==> src/rtl/score_scan_driver.sv <==
`default_nettype none
// ============================================================================
//  Module      : score_scan_driver
//  Description : Converts a 16-bit binary score (saturated at 9999) to four
//                BCD digits with an iterative shift-add-3 engine and
//                time-multiplexes them onto a 4-digit common-segment display.
//                Optional macro SCORE_LZ_BLANK_EN enables leading-zero
//                blanking (blanked digits present value 15).
//  Revision    : 1.0 - initial release
// ============================================================================
module score_scan_driver #(
    parameter int REFRESH_CYCLES = 100000
) (
    input  logic        clk,
    input  logic        rst,
    input  logic [15:0] score,
    output logic [31:0] digit,
    output logic [3:0]  anode,
    output logic        busy
);

    localparam int                 c_CNT_W   = (REFRESH_CYCLES > 1) ? $clog2(REFRESH_CYCLES) : 1;
    localparam logic [c_CNT_W-1:0] c_CNT_MAX = c_CNT_W'(REFRESH_CYCLES - 1);
    localparam logic [13:0]        c_SAT_MAX = 14'd9999;

    localparam logic [1:0] c_ST_IDLE   = 2'd0;
    localparam logic [1:0] c_ST_CONV   = 2'd1;
    localparam logic [1:0] c_ST_COMMIT = 2'd2;

    // Conversion engine state
    logic [1:0]  r_state;
    logic [1:0]  w_state_next;
    logic [3:0]  r_iter;
    logic [15:0] r_bin;
    logic [15:0] r_acc;
    logic [13:0] r_cap;
    logic [13:0] r_shown;
    logic [15:0] r_bcd;
    logic        r_busy;

    // Scan state
    logic [c_CNT_W-1:0] r_cnt;
    logic [1:0]         r_idx;
    logic [31:0]        r_digit;
    logic [3:0]         r_anode;

    logic [13:0] w_sat;
    logic        w_start;
    logic [15:0] w_adj;
    logic        w_wrap;
    logic [1:0]  w_idx_next;
    logic [3:0]  w_nib;
    logic [31:0] w_slot_val;

    // Saturated score; comparing the saturated value keeps a steady
    // out-of-range score from retriggering conversions.
    assign w_sat   = (score > 16'd9999) ? c_SAT_MAX : score[13:0];
    assign w_start = (r_state == c_ST_IDLE) && (w_sat != r_shown);

    // Add-3 correction of every BCD nibble that is 5 or more
    for (genvar n = 0; n < 4; n++) begin : g_adj
        assign w_adj[4*n +: 4] = (r_acc[4*n +: 4] >= 4'd5) ? (r_acc[4*n +: 4] + 4'd3)
                                                             : r_acc[4*n +: 4];
    end

    // Next-state decode for the conversion FSM
    always_comb begin
        w_state_next = r_state;
        case (r_state)
            c_ST_IDLE:   if (w_start) w_state_next = c_ST_CONV;
            c_ST_CONV:   if (r_iter == 4'd15) w_state_next = c_ST_COMMIT;
            c_ST_COMMIT: w_state_next = c_ST_IDLE;
            default:     w_state_next = c_ST_IDLE;
        endcase
    end

    // State register; busy also covers the cycle in which the commit lands
    always_ff @(posedge clk or posedge rst) begin
        if (rst) begin
            r_state <= c_ST_IDLE;
            r_busy  <= 1'b0;
        end else begin
            r_state <= w_state_next;
            r_busy  <= (w_state_next != c_ST_IDLE) || (r_state == c_ST_COMMIT);
        end
    end

    // Capture, shift-add-3 iterations and commit of the converted value
    always_ff @(posedge clk or posedge rst) begin
        if (rst) begin
            r_iter  <= 4'd0;
            r_bin   <= 16'd0;
            r_acc   <= 16'd0;
            r_cap   <= 14'd0;
            r_shown <= 14'd0;
            r_bcd   <= 16'd0;
        end else begin
            case (r_state)
                c_ST_IDLE: begin
                    if (w_start) begin
                        r_bin  <= {2'b00, w_sat};
                        r_acc  <= 16'd0;
                        r_cap  <= w_sat;
                        r_iter <= 4'd0;
                    end
                end
                c_ST_CONV: begin
                    r_acc  <= {w_adj[14:0], r_bin[15]};
                    r_bin  <= {r_bin[14:0], 1'b0};
                    r_iter <= r_iter + 4'd1;
                end
                c_ST_COMMIT: begin
                    r_bcd   <= r_acc;
                    r_shown <= r_cap;
                end
                default: ;
            endcase
        end
    end

    assign w_wrap     = (r_cnt == c_CNT_MAX);
    assign w_idx_next = r_idx + 2'd1;
    assign w_nib      = r_bcd[{w_idx_next, 2'b00} +: 4];

`ifdef SCORE_LZ_BLANK_EN
    logic [3:0] w_blank;
    // Digit i>0 is blank when it and every higher nibble are zero
    assign w_blank[0] = 1'b0;
    assign w_blank[1] = (r_bcd[15:4]  == 12'd0);
    assign w_blank[2] = (r_bcd[15:8]  == 8'd0);
    assign w_blank[3] = (r_bcd[15:12] == 4'd0);

    // Value presented in the upcoming slot, with blanking code 15
    always_comb begin
        w_slot_val = {28'd0, w_nib};
        if (w_blank[w_idx_next]) w_slot_val = 32'd15;
    end
`else
    // Value presented in the upcoming slot
    always_comb begin
        w_slot_val = {28'd0, w_nib};
    end
`endif

    // Refresh counter and registered slot outputs, updated together on wrap
    always_ff @(posedge clk or posedge rst) begin
        if (rst) begin
            r_cnt   <= '0;
            r_idx   <= 2'd0;
            r_anode <= 4'b1110;
            r_digit <= 32'd0;
        end else if (w_wrap) begin
            r_cnt   <= '0;
            r_idx   <= w_idx_next;
            r_anode <= ~(4'b0001 << w_idx_next);
            r_digit <= w_slot_val;
        end else begin
            r_cnt   <= r_cnt + 1'b1;
        end
    end

    assign digit = r_digit;
    assign anode = r_anode;
    assign busy  = r_busy;

endmodule
`default_nettype wire

==> config.mk <==
export PLATFORM = asap7
export DESIGN_NAME = score_scan_driver
export DESIGN_NICKNAME = d
export VERILOG_FILES = /design/src/rtl/score_scan_driver.sv
export SDC_FILE = /design/constraint.sdc
export NUM_CORES = 1
export LEC_CHECK = 0
export ABC_AREA = 1
export BUFFER_PORTS_ARGS = -buffer_cell BUFx2_ASAP7_75t_R
export CORE_MARGIN = 1
export CORE_UTILIZATION = 40
export CORNER = TC
export DETAILED_ROUTE_END_ITERATION = 7
export SYNTH_ARGS = -nofsm -noshare
export SYNTH_HDL_FRONTEND = slang
export SYNTH_SLANG_ARGS = --single-unit
==> constraint.sdc <==
# times in ps, capacitances in fF
create_clock -name clk -period 809 [get_ports clk]
set_input_delay 40.45 -clock clk [delete_from_list [all_inputs] [get_ports clk]]
set_output_delay 40.45 -clock clk [all_outputs]
set_load 5 [all_outputs]
# Word-level counts from Yosys, hierarchy flattened
# Cells that the tools add are included.
word_totals:
  ff_bits: 110
  latchBits: 0
  ramBits: 0
  romBits: 0
  in_bits: 18
  output_inout_bits: 37
  word_cells: 55
  mem_count: 0
classes:
  add_sub_neg: 7
  n_mul: 0
  n_div: 0
  order_cmp: 5
  eq_ne: 6
  n_shift: 2
  mux: 15
  bitwise_logic: 1
  reduce_logical: 7
ops:
  columns: ["op", "count"]
  rows:
  - ["16-bit one-hot mux with 2 select lines", 2]
  - ["16-bit 2-to-1 mux", 2]
  - ["17-bit by 1-bit adder with 17-bit output, second input constant", 1]
  - ["17-bit equality test, second input constant", 1]
  - ["17-bit 2-to-1 mux", 1]
  - ["4-bit by 3-bit >= comparator with 1-bit output, second input constant", 4]
  - ["16-bit by 14-bit > comparator with 1-bit output, second input constant", 1]
  - ["4-bit 2-to-1 mux", 4]
  - ["16-bit by 5-bit variable part select with 4-bit output", 1]
  - ["14-bit 2-to-1 mux", 1]
  - ["14-bit != test", 1]
  - ["4-bit by 2-bit adder with 4-bit output, second input constant", 3]
  - ["4-bit one-hot mux with 2 select lines", 1]
  - ["4-bit by 1-bit adder with 4-bit output, second input constant", 1]
  - ["4-bit equality test, second input constant", 1]
  - ["2-bit 2-to-1 mux", 2]
  - ["4-bit NOT", 1]
  - ["2-bit one-hot mux with 2 select lines", 1]
  - ["2-bit AND reduction", 2]
  - ["2-bit nonzero test", 2]
  - ["1-bit by 2-bit left shift with 4-bit output, first input constant", 1]
  - ["3-bit by 2-bit adder with 3-bit output, second input constant", 1]
  - ["3-bit 2-to-1 mux", 1]
  - ["2-bit by 1-bit adder with 2-bit output, second input constant", 1]
  - ["other kinds (6)", 6]

# Longest topological paths before layout
# Gate-level depths: netlist (run 1).
logic_depth:
  depth_word: 8
  mapped_depth: 14
  ltp_nobuf: 12

# Worst setup path after synthesis (run 1)
# Ideal clock, no wire load.
synth_timing:
  path_kind: "input to register"
  from: "input port score[12]"
  to: "register r_acc[1]"
  setup_ps: 28.4
  t_arrival_ps: 346.8
  t_required_ps: 780.6
  setup_slack_ps: 433.9
  cell_stages: 13
  n_path_buf: 2
  path_cell_list: "NOR2x1 -> OAI21x1 -> INVx1 -> OAI21x1 -> BUFx6f -> NOR2x1 -> XOR2x2 -> NOR2x1 -> NAND3x1 -> OAI21x1 -> NAND2x2 -> BUFx6f -> OAI21x1"
synth_via:
  elab_chain_len: 6
synth_lines:
  columns: ["element", "line", "rtl"]
  rows:
  - ["from (decl)", "16", "input logic [15:0] score,"]
  - ["16-bit by 14-bit > comparator with 1-bit output", "57", "assign w_sat = (score > 16'd9999) ? c_SAT_MAX : score[13:0];"]
  - ["14-bit 2-to-1 mux *", "57", null]
  - ["14-bit != test *", "58", "assign w_start = (r_state == c_ST_IDLE) && (w_sat != r_shown);"]
  - ["1-bit logical AND *", "58", null]
  - ["2-bit != test (no source line) *", null, null]
  - ["2-bit AND reduction (no source line) *", null, null]
  - ["to (signal assigned)", "108", "r_acc <= {w_adj[14:0], r_bin[15]};"]
  - ["to (decl)", "35", "logic [15:0] r_acc;"]
# Every way passes the cells marked *; elsewhere a longest branch is shown, timed or not.
# A chain may end at the register's enable or synchronous reset.

# Worst setup path in the final report (run 1)
layout_timing:
  from: "input port score[9]"
  to: "register r_iter[0]"
layout_via:
  elab_chain_len: 6
layout_lines:
  columns: ["element", "line", "rtl"]
  rows:
  - ["16-bit by 14-bit > comparator with 1-bit output", "57", null]
  - ["14-bit 2-to-1 mux *", "57", null]
  - ["14-bit != test *", "58", null]
  - ["1-bit logical AND *", "58", null]
  - ["2-bit != test (no source line) *", null, null]
  - ["2-bit AND reduction (no source line) *", null, null]
  - ["to (signal assigned)", "110", "r_iter <= r_iter + 4'd1;"]
  - ["to (decl)", "33", "logic [3:0] r_iter;"]
# Marks and branches as above.

==> impl.org, run 1 <==
** Timing
- Smallest hold slack :: between 7 and 8 ps
- Least-Margin Pin Slew :: 222 ps
- Accumulated negative setup slack :: 0 ps
- Worst rel slew slack :: a little under a third
- Timing would allow up to about 1.9 GHz.
- Final Critical Period :: about 520 ps
- Number of hold violations in the final report :: 0
- Fin crit share :: 64.1%
- Clock skew on the completed layout was measured at between 6 and 7 ps.
- Setup violations remaining at the end of the flow were counted as 0.
- Setup repair after global routing left no endpoint under its margin.
- The number of slew-limit violations in the final report was 0.

** Clock tree
- Clock latency on the worst-skew pair, taken at its later pin, is between 60 and 70 ps.
- Number of buffers on the longest clock path :: 2
- Number of resized instances in the post-cts repair step :: 0
- In this run, CTS created clock tree buffers numbering 9.
- In this run the number of H-tree levels came out at 3.
- Clock input transition at the sequential cells of the worst setup and hold paths :: 34 ps
- Clock tree synthesis selected as its root buffer the cell BUFx4_ASAP7_75t_R.
- TritonCTS clock tree :: done
- Clk sinks :: 110
- Post-CTS setup buffers :: 0

** Flow run
- Max-cap violations :: 0

** Pwr
- IR analysis of the VDD net gives a maximum drop of around 0.0016 V.
- Share of total power in combinational logic :: a little under half
- For this design the ratio of total power to cell area is 6520 mW/mm^2.
- Clock share of power :: 13.7%
- Reg power frac :: 40.4%
- Overall Power :: ~0.67 mW
- Switching power as a share of total power :: 43.0%
- The analysis attributes to cell leakage a power of between 60 and 70 nW.
- Net switching power of the design :: ~0.29 mW
- Cell Int Power :: 0.381 mW

** Synthesis
- Synth Flop Type :: DFFASRHQNx1_ASAP7_75t_R
- For this run, the number of Yosys warnings is 1.
- Number of register bits inferred by synthesis :: 110
- Share of Yosys cell area claimed by the top area cell type :: between 40% and 50%
- In this run the mean area of a mapped cell was ~0.14 um^2.
- Cell type with the highest aggregate area in the netlist :: DFFASRHQNx1_ASAP7_75t_R
- After synthesis, the share of flip-flops with an asynchronous set or reset is between 90% and 100%.
- By count the netlist is led by DFFASRHQNx1_ASAP7_75t_R, INVx1_ASAP7_75t_R, NOR2x1_ASAP7_75t_R, NAND2x1_ASAP7_75t_R, OAI21x1_ASAP7_75t_R.
- Fraction of the yosys area taken by sequential cells :: between 40% and 50%
- Leading post-synthesis cells by cell area :: DFFASRHQNx1_ASAP7_75t_R, OAI21x1_ASAP7_75t_R, NOR2x1_ASAP7_75t_R, NAND2x1_ASAP7_75t_R, AO21x1_ASAP7_75t_R
- Syn Std Cell Area :: between 90 and 100 um^2
- In this run, distinct cell masters in the synthesized netlist total 27.
- Synthesized instance count :: 673
- By instance count, the leading cell after synthesis is DFFASRHQNx1_ASAP7_75t_R.

** Routing
- Using the TritonRoute via totals, the vias-per-cell ratio works out to between 6 and 7.
- For this block, wires on M2 add up to a little under 700 um.
- Total length of routed wires :: roughly 1500 um
- Dividing the detail-routed wire length by the instance count gives roughly 1.7 um.
- For this run, design rule violations remaining after detail routing come to 0.
- Antenna-violating nets left :: 0
- The routed design uses ~83 um of M4 wire.
- In this run, the number of DRC markers left after iteration 0 of detailed routing was roughly 130.
- Pre-antenna DRT Iters :: 4
- Highest routed metal layer :: M5
- Routed wire length on M3 :: 717 um
- The routed layout has roughly 5700 vias.

** Floorplanning
- Width of the chip :: roughly 17 um
- Number of core rows :: 56
- Initial core utilization :: slightly above 40%
- Die area :: around 300 um^2
- I/O pin count :: 55
- The die is about 17 um tall.
- Placeable core region :: 229 um^2

** Final layout
- Final cell utilization of the core :: between 40% and 50%
- After the flow finishes, the layout carries non-filler instances totaling between 900 and 1000.
- For this run, the post-layout net count is around 800.
- Area growth from synthesis to layout :: 10.6%
- The repair_antennas step left the layout with diodes totalling 0.
- Of the cells placed in the final design, the portion with a size suffix greater than 1 is between 10% and 20%.

** Global routing
- Aggregate global-route resource usage :: roughly 6.5%
- Maximum number of pins on one net before global-route repair :: 72
- Grt ovf :: 0
- Wire length of the first global-routing pass :: about 2600 um
- Number of global-route vias before repair :: 5194

** Setup path
- Capturing point of the worst reg2reg path :: r_iter[0]
- Flop-to-flop setup slack :: 333 ps
- In this run the worst path has a maximum fanout of 23.
- Data arrives at the worst endpoint at around 570 ps.
- FF-to-FF Start :: r_state[1]
- Measured in cells, the most critical reg-to-reg path has a length of 6.
- The worst setup path is launched from an input port.
- By startpoint and endpoint, the worst setup path is classified as in2reg.
- STA puts the critical path data required time at about 860 ps.
- Setup crit end kind :: flop

** Hold path
- The min-delay analysis places its worst path in the category in2async.

** Placed design
- Routability-driven placement finished with a final weighted congestion of about 0.53.
- Including well taps, the total number of placed cells is between 800 and 900.
- Total half-perimeter wirelength after legalization and detailed placement :: ~1100 um
- Number of port buffers :: 26

** Status
- The run finished with clean final reports.
[power by group through the flow]
| stage | Combinational [mW] | Sequential, mW | Clock [mW] |
|---|---|---|---|
| 2_1_floorplan | 0.291 | 0.267 | 0 |
| 3_3_place_gp | 0.306 | 0.275 | 0 |
| 3_5_place_dp | 0.307 | 0.275 | 0 |
| 4_1_cts | 0.308 | 0.270 | 0.0941 |
| 5_1_grt | 0.324 | 0.274 | 0.0985 |
| 6_report | 0.306 | 0.270 | 0.0917 |
[repair_timing]
action,CTS,global route
endpoints found under the setup margin,0,0
endpoints found under the hold margin,36,0
hold buffers,1,0
[per-layer routing]
metal | track usage, % | vias up
M6 | 0 | 0
M4 | 1.12 | 51
M5 | 2.34 | 0
M1 | - | 2216
M7 | 0 | -
M2 | 16.9 | 3185
M3 | 11.9 | 207
[worst max-delay path, cell delays in order]
cell	delay, ps
BUFx2_ASAP7_75t_R	23
NAND2x2_ASAP7_75t_R	14
NOR2x1_ASAP7_75t_R	14
NAND2x1_ASAP7_75t_R	11
OAI21x1_ASAP7_75t_R	93
NOR2x1_ASAP7_75t_R	59
XOR2x2_ASAP7_75t_R	47
NAND2x1_ASAP7_75t_R	11
NOR2x1_ASAP7_75t_R	12
NAND2x1_ASAP7_75t_R	10
OAI21x1_ASAP7_75t_R	94
NAND2x2_ASAP7_75t_R	96
OAI21x1_ASAP7_75t_R	28
[cell families (layout without fill, tap and decap cells)]
group           Yosys count  after routing  synth area share (%)
simple gates            234            234                  24.1
buf+inv                 152            147                  9.19
compound gates          147            147                  16.7
flops                   110            110                  45.1
xor+xnor                 28             28                  4.85
other cells               2            138                0.0946
[area by class of cell]
class | count | area [um^2]
clock buffers | 10 | 1.12
clock inverters | 6 | 1.11
fillers | 1234 | 127
inverters | 99 | 4.37
multi-input cells | 409 | 42.2
flip-flops and latches | 110 | 41.7
well taps | 112 | 3.27
tie cells | 138 | 6.04
repair buffers | 32 | 2.46
[stage by stage]
stage	setup slack, ps	instance area, um^2
after detailed placement	220	100
final	290	102
after global placement	223	100
after global routing	271	102
after floorplan	346	98.4
after CTS	295	102
[worst max-delay path by stage]
stage                     startpoint        end  slack [ps]  cells after the start
after floorplan                  rst   anode[1]         346                      1
after global placement      score[9]   r_acc[1]         223                     13
after detailed placement    score[9]   r_acc[2]         220                     13
after CTS                   score[9]   r_bin[0]         295                     13
after global routing        score[9]   r_acc[2]         271                     13
final                       score[9]  r_iter[0]         290                     13
[cells in the final DEF, fill, tap and decap left out, drive strengths merged]
cell | synthesis | routed
TIELO | 1 | 28
XOR2 | 28 | 28
OR4 | 1 | 1
INV | 99 | 103
NAND2 | 68 | 68
NOR3 | 5 | 5
AND3 | 28 | 28
CKINVDC | 0 | 2
AND5 | 2 | 2
OR5 | 2 | 2
NAND3 | 16 | 16
AND2 | 13 | 13
OAI22 | 4 | 4
OR3 | 19 | 19
AO21 | 58 | 58
OA21 | 11 | 11
NOR2 | 80 | 80
DFFASRHQN | 110 | 110
OAI21 | 61 | 61
BUF | 53 | 42
OA211 | 1 | 1
AOI21 | 12 | 12
TIEHI | 1 | 110
[sequential cells by signal, summed over array words and instances, names as in the netlist]
register,count
digit,4
r_cnt,17
r_acc,16
anode,4
r_bcd,16
r_cap,14
r_idx,2
r_shown,14
r_state,2
r_iter,4
r_bin,16
busy,1
Note: power is estimated with default switching activity, not from simulation.
==> run 2, diff against run 1 <==
Settings changed: ABC_AREA 1 to 0.
Clock period 809 ps to 430 ps, I/O delays scaled along.
==> impl.org, run 2 <==
** Status
- The flow ran to the end, and the final reports show no timing, DRC or antenna violations.

** Synthesis
- Top-count cell post-synth :: DFFASRHQNx1_ASAP7_75t_R
- By area, the combinational part of the netlist is dominated by compound AO/OA/AOI/OAI gates.
- The portion of the post-synthesis area used by sequential elements was 47.3% (+2.2 points).
- Commonest cells in the synthesized netlist :: DFFASRHQNx1_ASAP7_75t_R, INVx1_ASAP7_75t_R, BUFx2_ASAP7_75t_R, NAND2x1_ASAP7_75t_R, OA21x2_ASAP7_75t_R
- The synthesized area divided by synthesized cell count was 0.148 um^2 (+7.5%).
- The synthesized-area fraction occupied by ao, oa, aoi and oai cells came to 22.8% (+6.1 points).
- Cell type with the highest aggregate area in the netlist :: DFFASRHQNx1_ASAP7_75t_R
- Leading post-synthesis cells by cell area :: DFFASRHQNx1_ASAP7_75t_R, BUFx2_ASAP7_75t_R, OA21x2_ASAP7_75t_R, AOI21x1_ASAP7_75t_R, NAND2x1_ASAP7_75t_R
- The number of storage elements in the synthesis netlist is 110 (unchanged).
- The combined area of all synthesized cells was 88.2 um^2 (-4.7%).
- Synth Flop Type :: DFFASRHQNx1_ASAP7_75t_R
- The synthesized netlist cell count is 597 (-11%).
- Share of Yosys cell area claimed by the top area cell type :: 47.3% (+2.2 points)
- The basic-gate share of the synthesized area counting and, or, nand and nor cells was 17.6% (-6.6 points).
- Adder-cell share of the synthesized area :: 0% (unchanged)
- The number of synthesis warnings is 1 (unchanged).
- Xor and xnor area share after synthesis :: 3.09% (-1.8 points)
- The fraction of registers with async set or reset after synthesis came to 100% (unchanged).
- The post-synthesis cell type count came to 38 (+41%).

** Floorplanning
- The standard cell core area is 216 um^2 (-6.0%).
- Initial core utilization :: 40.9% (+0.56 points)
- The row count was 54 (-3.6%).
- Height of the chip :: 16.8 um (-2.1%)
- Width of the chip :: 16.8 um (-2.1%)
- I/O pin count :: 55 (unchanged)
- The full die area came to 284 um^2 (-4.1%).

** Clock tree
- The clock insertion delay at the later pin of the skew report was 69 ps (about the same).
- The clock-pin slew on the worst setup and hold paths was 32 ps (-2 ps).
- Clk sinks :: 110 (unchanged)
- TritonCTS clock tree :: done
- Clock buffers created by TritonCTS :: 9 (unchanged)
- Max H-tree Level :: 3 (unchanged)
- The root buffer cell chosen for the clock tree is BUFx4_ASAP7_75t_R.
- The post-cts resize count was 0 (unchanged).
- Number of buffers on the longest clock path :: 2 (unchanged)

** Timing
- The final-report setup violation count is 0 (unchanged).
- The worst clock skew is 5.82 ps (-0.341 ps).
- Unrepaired setup endpoints after global routing :: false
- Max frequency :: around 2.4 GHz
- The final sum of negative setup slack is 0 ps (unchanged).
- After layout, the worst path uses between 90% and 100% of the clock period.
- The number of slew-limit violations in the final report was 0 (unchanged).
- The smallest clock period supported by the final layout is computed as 414 ps.
- The final count of hold timing violations was 0 (unchanged).
- The actual transition at the worst max-transition pin was 259 ps (+36.7 ps).
- Worst rel slew slack :: 19.1% (-11 points)

** Setup path
- STA classifies the critical path startpoint as a flop.
- The required time of the critical path is 479 ps (-377 ps).
- STA classifies the critical path endpoint as a flop.
- The endpoint identified for the worst register-to-register timing path is r_iter[1].
- FF-to-FF Start :: r_shown[8]
- The highest net fanout along the worst path came to 24 (+4.3%).
- Flop-to-flop setup slack :: 16 ps (-316 ps)
- Path type of the worst setup path :: reg2reg
- The signal on the critical path passes through AO22x1 -> AO21x1 -> OR5x1 -> AO221x1 -> OR5x1 -> BUFx3 -> OA211x2 -> OAI21x1.
- Count of cells along the worst register-to-register path :: 8 (+2)
- The delay of the slowest cell on the worst path came to 77 ps (-19 ps).
- Among all stages on the critical path, the largest delay is contributed by DFFASRHQNx1_ASAP7_75t_R.
- Cell mode on critical path :: OR5x1_ASAP7_75t_R
- Signal arrival time at the worst endpoint :: 463 ps (-103 ps)

** Routing
- Detail-routed via count per cell :: 7.06 (+14%)
- The iteration count of the initial detailed-routing pass was 4 (unchanged).
- Initial DRC Count :: 167 (+30%)
- The average detailed-routed wire length per instance is 2.03 um (+21%).
- The detailed-route DRC error count came to 0 (unchanged).
- Antenna-violating nets left :: 0 (unchanged)
- Via total after detailed routing :: 6003 (+6.1%)
- Total length of routed wires :: 1730 um (+12%)

** Global routing
- Grt ovf :: 0 (unchanged)
- The pin count of the biggest net entering global routing came to 74 (+2.8%).
- Number of global-route vias before repair :: 5426 (+4.5%)
- The total global-route track usage is 7.46% (+0.93 points).
- The wire length of the first global-routing pass is 2740 um (+7.2%).

** Final layout
- Compared with the post-synthesis result, the final layout area differs by 11.9%.
- Fillers :: 1069 (-13%)
- The combined area of the multi-input logic cells was 38.3 um^2 (-9.3%).
- Sequential Area :: 41.7 um^2 (unchanged)
- Commonest cells after routing, fill and taps aside :: DFFASRHQNx1_ASAP7_75t_R, TIEHIx1_ASAP7_75t_R, INVx1_ASAP7_75t_R, BUFx2_ASAP7_75t_R, NAND2x1_ASAP7_75t_R
- The post-layout net count is 756 (-7.5%).
- The number of flip-flops in the largest register came to 17 (unchanged).
- r_cnt holds more flip-flops than any other register.
- Final Instance Count excl. Fillers :: 850 (-7.2%)
- Antenna cells :: 0 (unchanged)
- The ratio of cells with drive above 1 in the final layout is 23.6% (+10 points).

** Hold path
- Counting instances, the worst hold path has a depth of 4.
- In this run the most critical hold path is launched from score[13].
- The worst hold path terminates at r_cap[13].
- The tightest min-delay check is of the in2reg type.

** Pwr
- LEAKAGE :: 64.8 nW (+3.4%)
- Total power divided by cell area :: 11900 mW/mm^2 (+82%)
- The peak supply drop is 0.00379 V (+140%).

** Placed design
- Placed Cells :: 819 (-8.9%)
- The estimated wirelength of the detail-placed design is 1220 um (+11%).
- Final Wtd Congestion :: 0.586 (+9.6%)
- The number of buffer cells added on primary ports was 26 (unchanged).

** Flow run
- Max-cap violations :: 0 (unchanged)
## run 2: cell count changes in the layout (fill, tap and decap cells not counted), moves of 13 or more
cell and change:
OAI21x1_ASAP7_75t_R -46, OA21x2_ASAP7_75t_R +25, OR3x1_ASAP7_75t_R +13, XOR2x2_ASAP7_75t_R -15
NAND2x1_ASAP7_75t_R -29, AND4x1_ASAP7_75t_R +16, BUFx2_ASAP7_75t_R +15, NOR2x1_ASAP7_75t_R -62
AO21x1_ASAP7_75t_R -32, AOI21x1_ASAP7_75t_R +17, NAND3x1_ASAP7_75t_R -13, INVx1_ASAP7_75t_R -32
## run 2: metrics by stage
step	hold slack [ps]	worst slack (ps)	area [um^2]	util (%)	total power, mW
floorplan	27.9	39.7	94.1	-	0.976
global placement	53.2	22.8	95.6	44.3	1.01
detailed placement	53.7	20.7	95.6	44.3	1.02
CTS	0.0924	19.0	98.6	45.7	1.18
global route	0.0296	8.22	98.6	45.7	1.22
finish	3.70	16.2	98.6	45.7	1.17
## run 2: cells by family (layout without fill, tap and decap cells)
| family | Yosys count | in the layout |
|---|---|---|
| other | 2 | 138 |
| DFF | 110 | 110 |
| buffers and inverters | 131 | 140 |
| and+or+nand+nor | 167 | 167 |
| xor gates and xnor gates | 17 | 17 |
| AOI/OAI and AO/OA | 170 | 170 |
## run 2: worst max-delay path, delay by kind of cell (launching register included)
| family | cells | cell delay (ps) |
|---|---|---|
| AO/OA/AOI/OAI | 5 | 148 |
| buffers and inverters | 1 | 52 |
| flip-flops | 1 | 77 |
| AND/OR/NAND/NOR | 2 | 113 |
## run 2: area by class of cell
cell class	count	area share [%]
Multi-Input combinational cell	354	38.8
Tie cell	138	6.12
Clock buffer	10	1.14
Inverter	66	2.96
Clock inverter	5	0.739
Tap cell	108	3.19
Sequential cell	110	42.3
Timing Repair Buffer	59	4.79
## run 2: what timing repair did
item                                   in CTS  in global routing
endpoints found under the hold margin      13                  0
hold buffers                               16                  0
setup buffers                               0                  0
## run 2: how the worst max path moves through the flow
stage | startpoint | to | slack [ps] | depth (start not counted)
2_1_floorplan | r_cnt[0] | r_cnt[16] | 40 | 7
3_3_place_gp | r_shown[8] | r_iter[1] | 23 | 8
3_5_place_dp | r_shown[8] | r_iter[1] | 21 | 8
4_1_cts | r_shown[8] | r_iter[1] | 19 | 8
5_1_grt | r_shown[10] | r_iter[1] | 8 | 8
6_report | r_shown[8] | r_iter[1] | 16 | 8
## run 2: metal layers
metal	up-vias	track usage [%]	routed length, um
M7	-	0	0
M6	0	0	0
M5	0	2.35	52
M4	55	1.90	155
M3	369	13.8	802
M2	3398	18.8	716
M1	2181	-	-
## run 2: where the power goes
group	switching (mW)	internal, mW	total (mW)
combinational	0.276	0.238	0.514
sequential	0.0953	0.403	0.499
clock	0.105	0.0553	0.161
total	0.476	0.697	1.17
==> run 3, diff against run 2 <==
Settings changed: ABC_AREA 0 to 1, ABC_CLOCK_PERIOD_IN_PS set to 430.
==> impl.org, run 3 (synthesis gave the netlist of run 1 again) <==
** Timing
- The highest attainable clock frequency was 2.82 GHz (+17%).
- The worst clock skew came to 6.26 ps (+0.443 ps).
- Slew Limit Fails :: 0 (unchanged)
- The share of the clock period used by the worst path after layout was 82.4% (-14 points).
- The shortest clock period the worst path allows after layout was 354 ps (-59.4 ps).
- The relative slew slack came to 52.8% (+34 points).
- The final sum of negative setup slack is 0 ps (unchanged).
- Setup repair after global routing left no endpoint under its margin.
- Least-Margin Pin Slew :: 151 ps (-108 ps)
- The final count of hold timing violations was 0 (unchanged).
- The worst hold margin came to 2.13 ps (-1.57 ps).
- Count of endpoints failing setup in the final report :: 0 (unchanged)

** Setup path
- STA classifies the critical path startpoint as a flop.
- Traced cell by cell, the critical path runs through INVx1 -> NOR2x1 -> INVx2 -> NAND2x2 -> OAI21x1.
- Signal arrival time at the worst endpoint :: 404 ps (-59 ps)
- The number of buffer and inverter instances along the worst setup path was 2 (+1).
- The kind of cell with the highest combined delay along the critical path is buffers and inverters.
- The delay of the slowest cell on the worst path came to 72 ps (-5 ps).
- Cell with the largest stage delay on the worst path :: NAND2x2_ASAP7_75t_R
- Path type of the worst setup path :: reg2reg
- The required time of the critical path was 480 ps (about the same).
- Maximum fanout count along the critical path :: 29 (+21%)
- The worst setup path is captured at a flop.

** Clock tree
- The tree is rooted in a BUFx4_ASAP7_75t_R.
- Clock buffers created by TritonCTS :: 9 (unchanged)
- The CTS H-tree depth was 3 (unchanged).
- The maximum buffer depth of the clock tree came to 2 (unchanged).
- Worst-Skew Late Latency :: 69 ps (about the same)
- The post-cts resize count is 0 (unchanged).
- TritonCTS built the clock tree.
- The count of clock tree sinks was 110 (unchanged).
- The clock-pin slew on the worst setup and hold paths was 33 ps (about the same).

** Pwr
- Clock share of power :: 13.9% (+0.2 points)
- Reg power frac :: 39.5% (-3.0 points)
- The combinational cell fraction of total power came to 46.6% (+2.8 points).
- Cell Int Power :: 0.732 mW (+5.0%)
- The net switching component of the power came to 0.536 mW (+13%).
- The overall power after layout was 1.27 mW (+8.1%).
- LEAKAGE :: 64.8 nW (about the same)
- Total power divided by cell area :: 12200 mW/mm^2 (+2.9%)
- The net switching share of the total power came to 42.3% (+1.7 points).
- The peak supply drop came to 0.00393 V (+3.7%).

** Hold path
- The worst hold path belongs to the class in2reg.

** Floorplanning
- Placeable core region :: 229 um^2 (+6.4%)
- The floorplan die width is 17.2 um (+2.1%).
- I/O pin count :: 55 (unchanged)
- The full die area came to 296 um^2 (+4.3%).
- Number of core rows :: 56 (+3.7%)
- Height of the chip :: 17.2 um (+2.1%)
- Initial core utilization :: 40.3% (-0.56 points)

** Final layout
- The final non-filler cell total was 931 (+9.5%).
- Ranked by flip-flop count, first place goes to r_cnt.
- Antenna cells :: 0 (unchanged)
- Area growth from synthesis to layout :: 12.1%
- Total number of nets in the final design :: 832 (+10%)
- The number of flip-flops in the largest register is 17 (unchanged).
- Share of cells above drive strength 1 :: 14.8% (-8.8 points)
- In the layout the commonest cells are DFFASRHQNx1_ASAP7_75t_R, TIEHIx1_ASAP7_75t_R, INVx1_ASAP7_75t_R, NOR2x1_ASAP7_75t_R, NAND2x1_ASAP7_75t_R.
- The final design instance area without fill was 104 um^2 (+5.1%).

** Routing
- The M2 layer wirelength in the final routing came to 660 um (-7.8%).
- The M4 routed wirelength is 76 um (-51%).
- The total length of routed wires is 1510 um (-12%).
- Initial DRC Count :: 126 (-25%)
- Routed wire length on M3 :: 724 um (-9.7%)
- The detailed-route DRC error count is 0 (unchanged).
- Via total after detailed routing :: 5766 (-3.9%)
- Wirelength per Cell :: 1.63 um (-20%)
- The post-detailed-route count of antenna-violating nets was 0 (unchanged).
- The number of vias per cell after detailed routing was 6.19 (-12%).
- Pre-antenna DRT Iters :: 3 (-1)

** Placed design
- The estimated wirelength of the detail-placed design is 1070 um (-12%).
- Final Wtd Congestion :: 0.539 (-8.1%)
- The area after detailed placement was 101 um^2 (+5.5%).
- The number of placed instances, taps included was 908 (+11%).
- The number of buffer cells added on primary ports was 26 (unchanged).

** Global routing
- The total global-route track usage is 6.47% (-1.0 points).
- Wire length of the first global-routing pass :: 2560 um (-6.6%)
- Number of global-route vias before repair :: 5456 (+0.55%)
- Grt ovf :: 0 (unchanged)
- The pin count of the biggest net entering global routing was 79 (+6.8%).

** Status
- The run finished with clean final reports.

** Flow run
- Max-cap violations :: 0 (unchanged)
==> run 3: cell type report <==
cell class,count,area (um^2)
Clock buffer,11,1.33
Multi-Input combinational cell,409,42.2
Tap cell,112,3.27
Fill cell,1232,126
Tie cell,138,6.04
Timing Repair Buffer,47,3.81
Clock inverter,5,0.933
Sequential cell,110,41.7
Inverter,99,4.37
==> run 3: worst min-delay path: cells and delay by family <==
kind            cells  cell delay [ps]
compound gates      1                9
buf+inv             2               25
simple gates        2               34
==> run 3: power groups by stage <==
stage	clock, mW	sequential [mW]	combinational [mW]
after floorplan	0	0.501	0.548
after global placement	0	0.511	0.589
after detailed placement	0	0.511	0.591
after CTS	0.179	0.502	0.594
after global routing	0.188	0.509	0.626
final	0.176	0.500	0.591
==> run 3: metal layers <==
layer | part of all wire, % | GRT usage (%)
M2 | 44 | 16.0
M3 | 48 | 12.4
M4 | 5.0 | 1.06
M5 | 3.4 | 2.24
M6 | 0 | 0
M7 | 0 | 0
==> run 3: worst paths after layout <==
path	startpoint	to	slack, ps	cells after the start
worst max-delay path	r_state[1]	r_iter[3]	76	5
worst min-delay path	score[7]	r_cap[7]	2	5
worst max register to register	r_state[1]	r_iter[3]	76	5
worst min register to register	r_cnt[0]	r_cnt[0]	53	0
max in group asynchronous	rst	r_cnt[2]	279	6
min in group asynchronous	rst	r_shown[0]	15	5
==> run 3: what timing repair did <==
action / CTS / global route
hold buffers: 7 / 0
setup buffers: 0 / 0
endpoints found under the hold margin: 35 / 0
==> run 3: stage by stage <==
stage	util [%]	setup WS, ps
finish	45.2	75.6
global route	45.2	59.8
CTS	45.2	77.1
detailed placement	44.0	29.1
global placement	44.0	30.4
floorplan	-	73.8
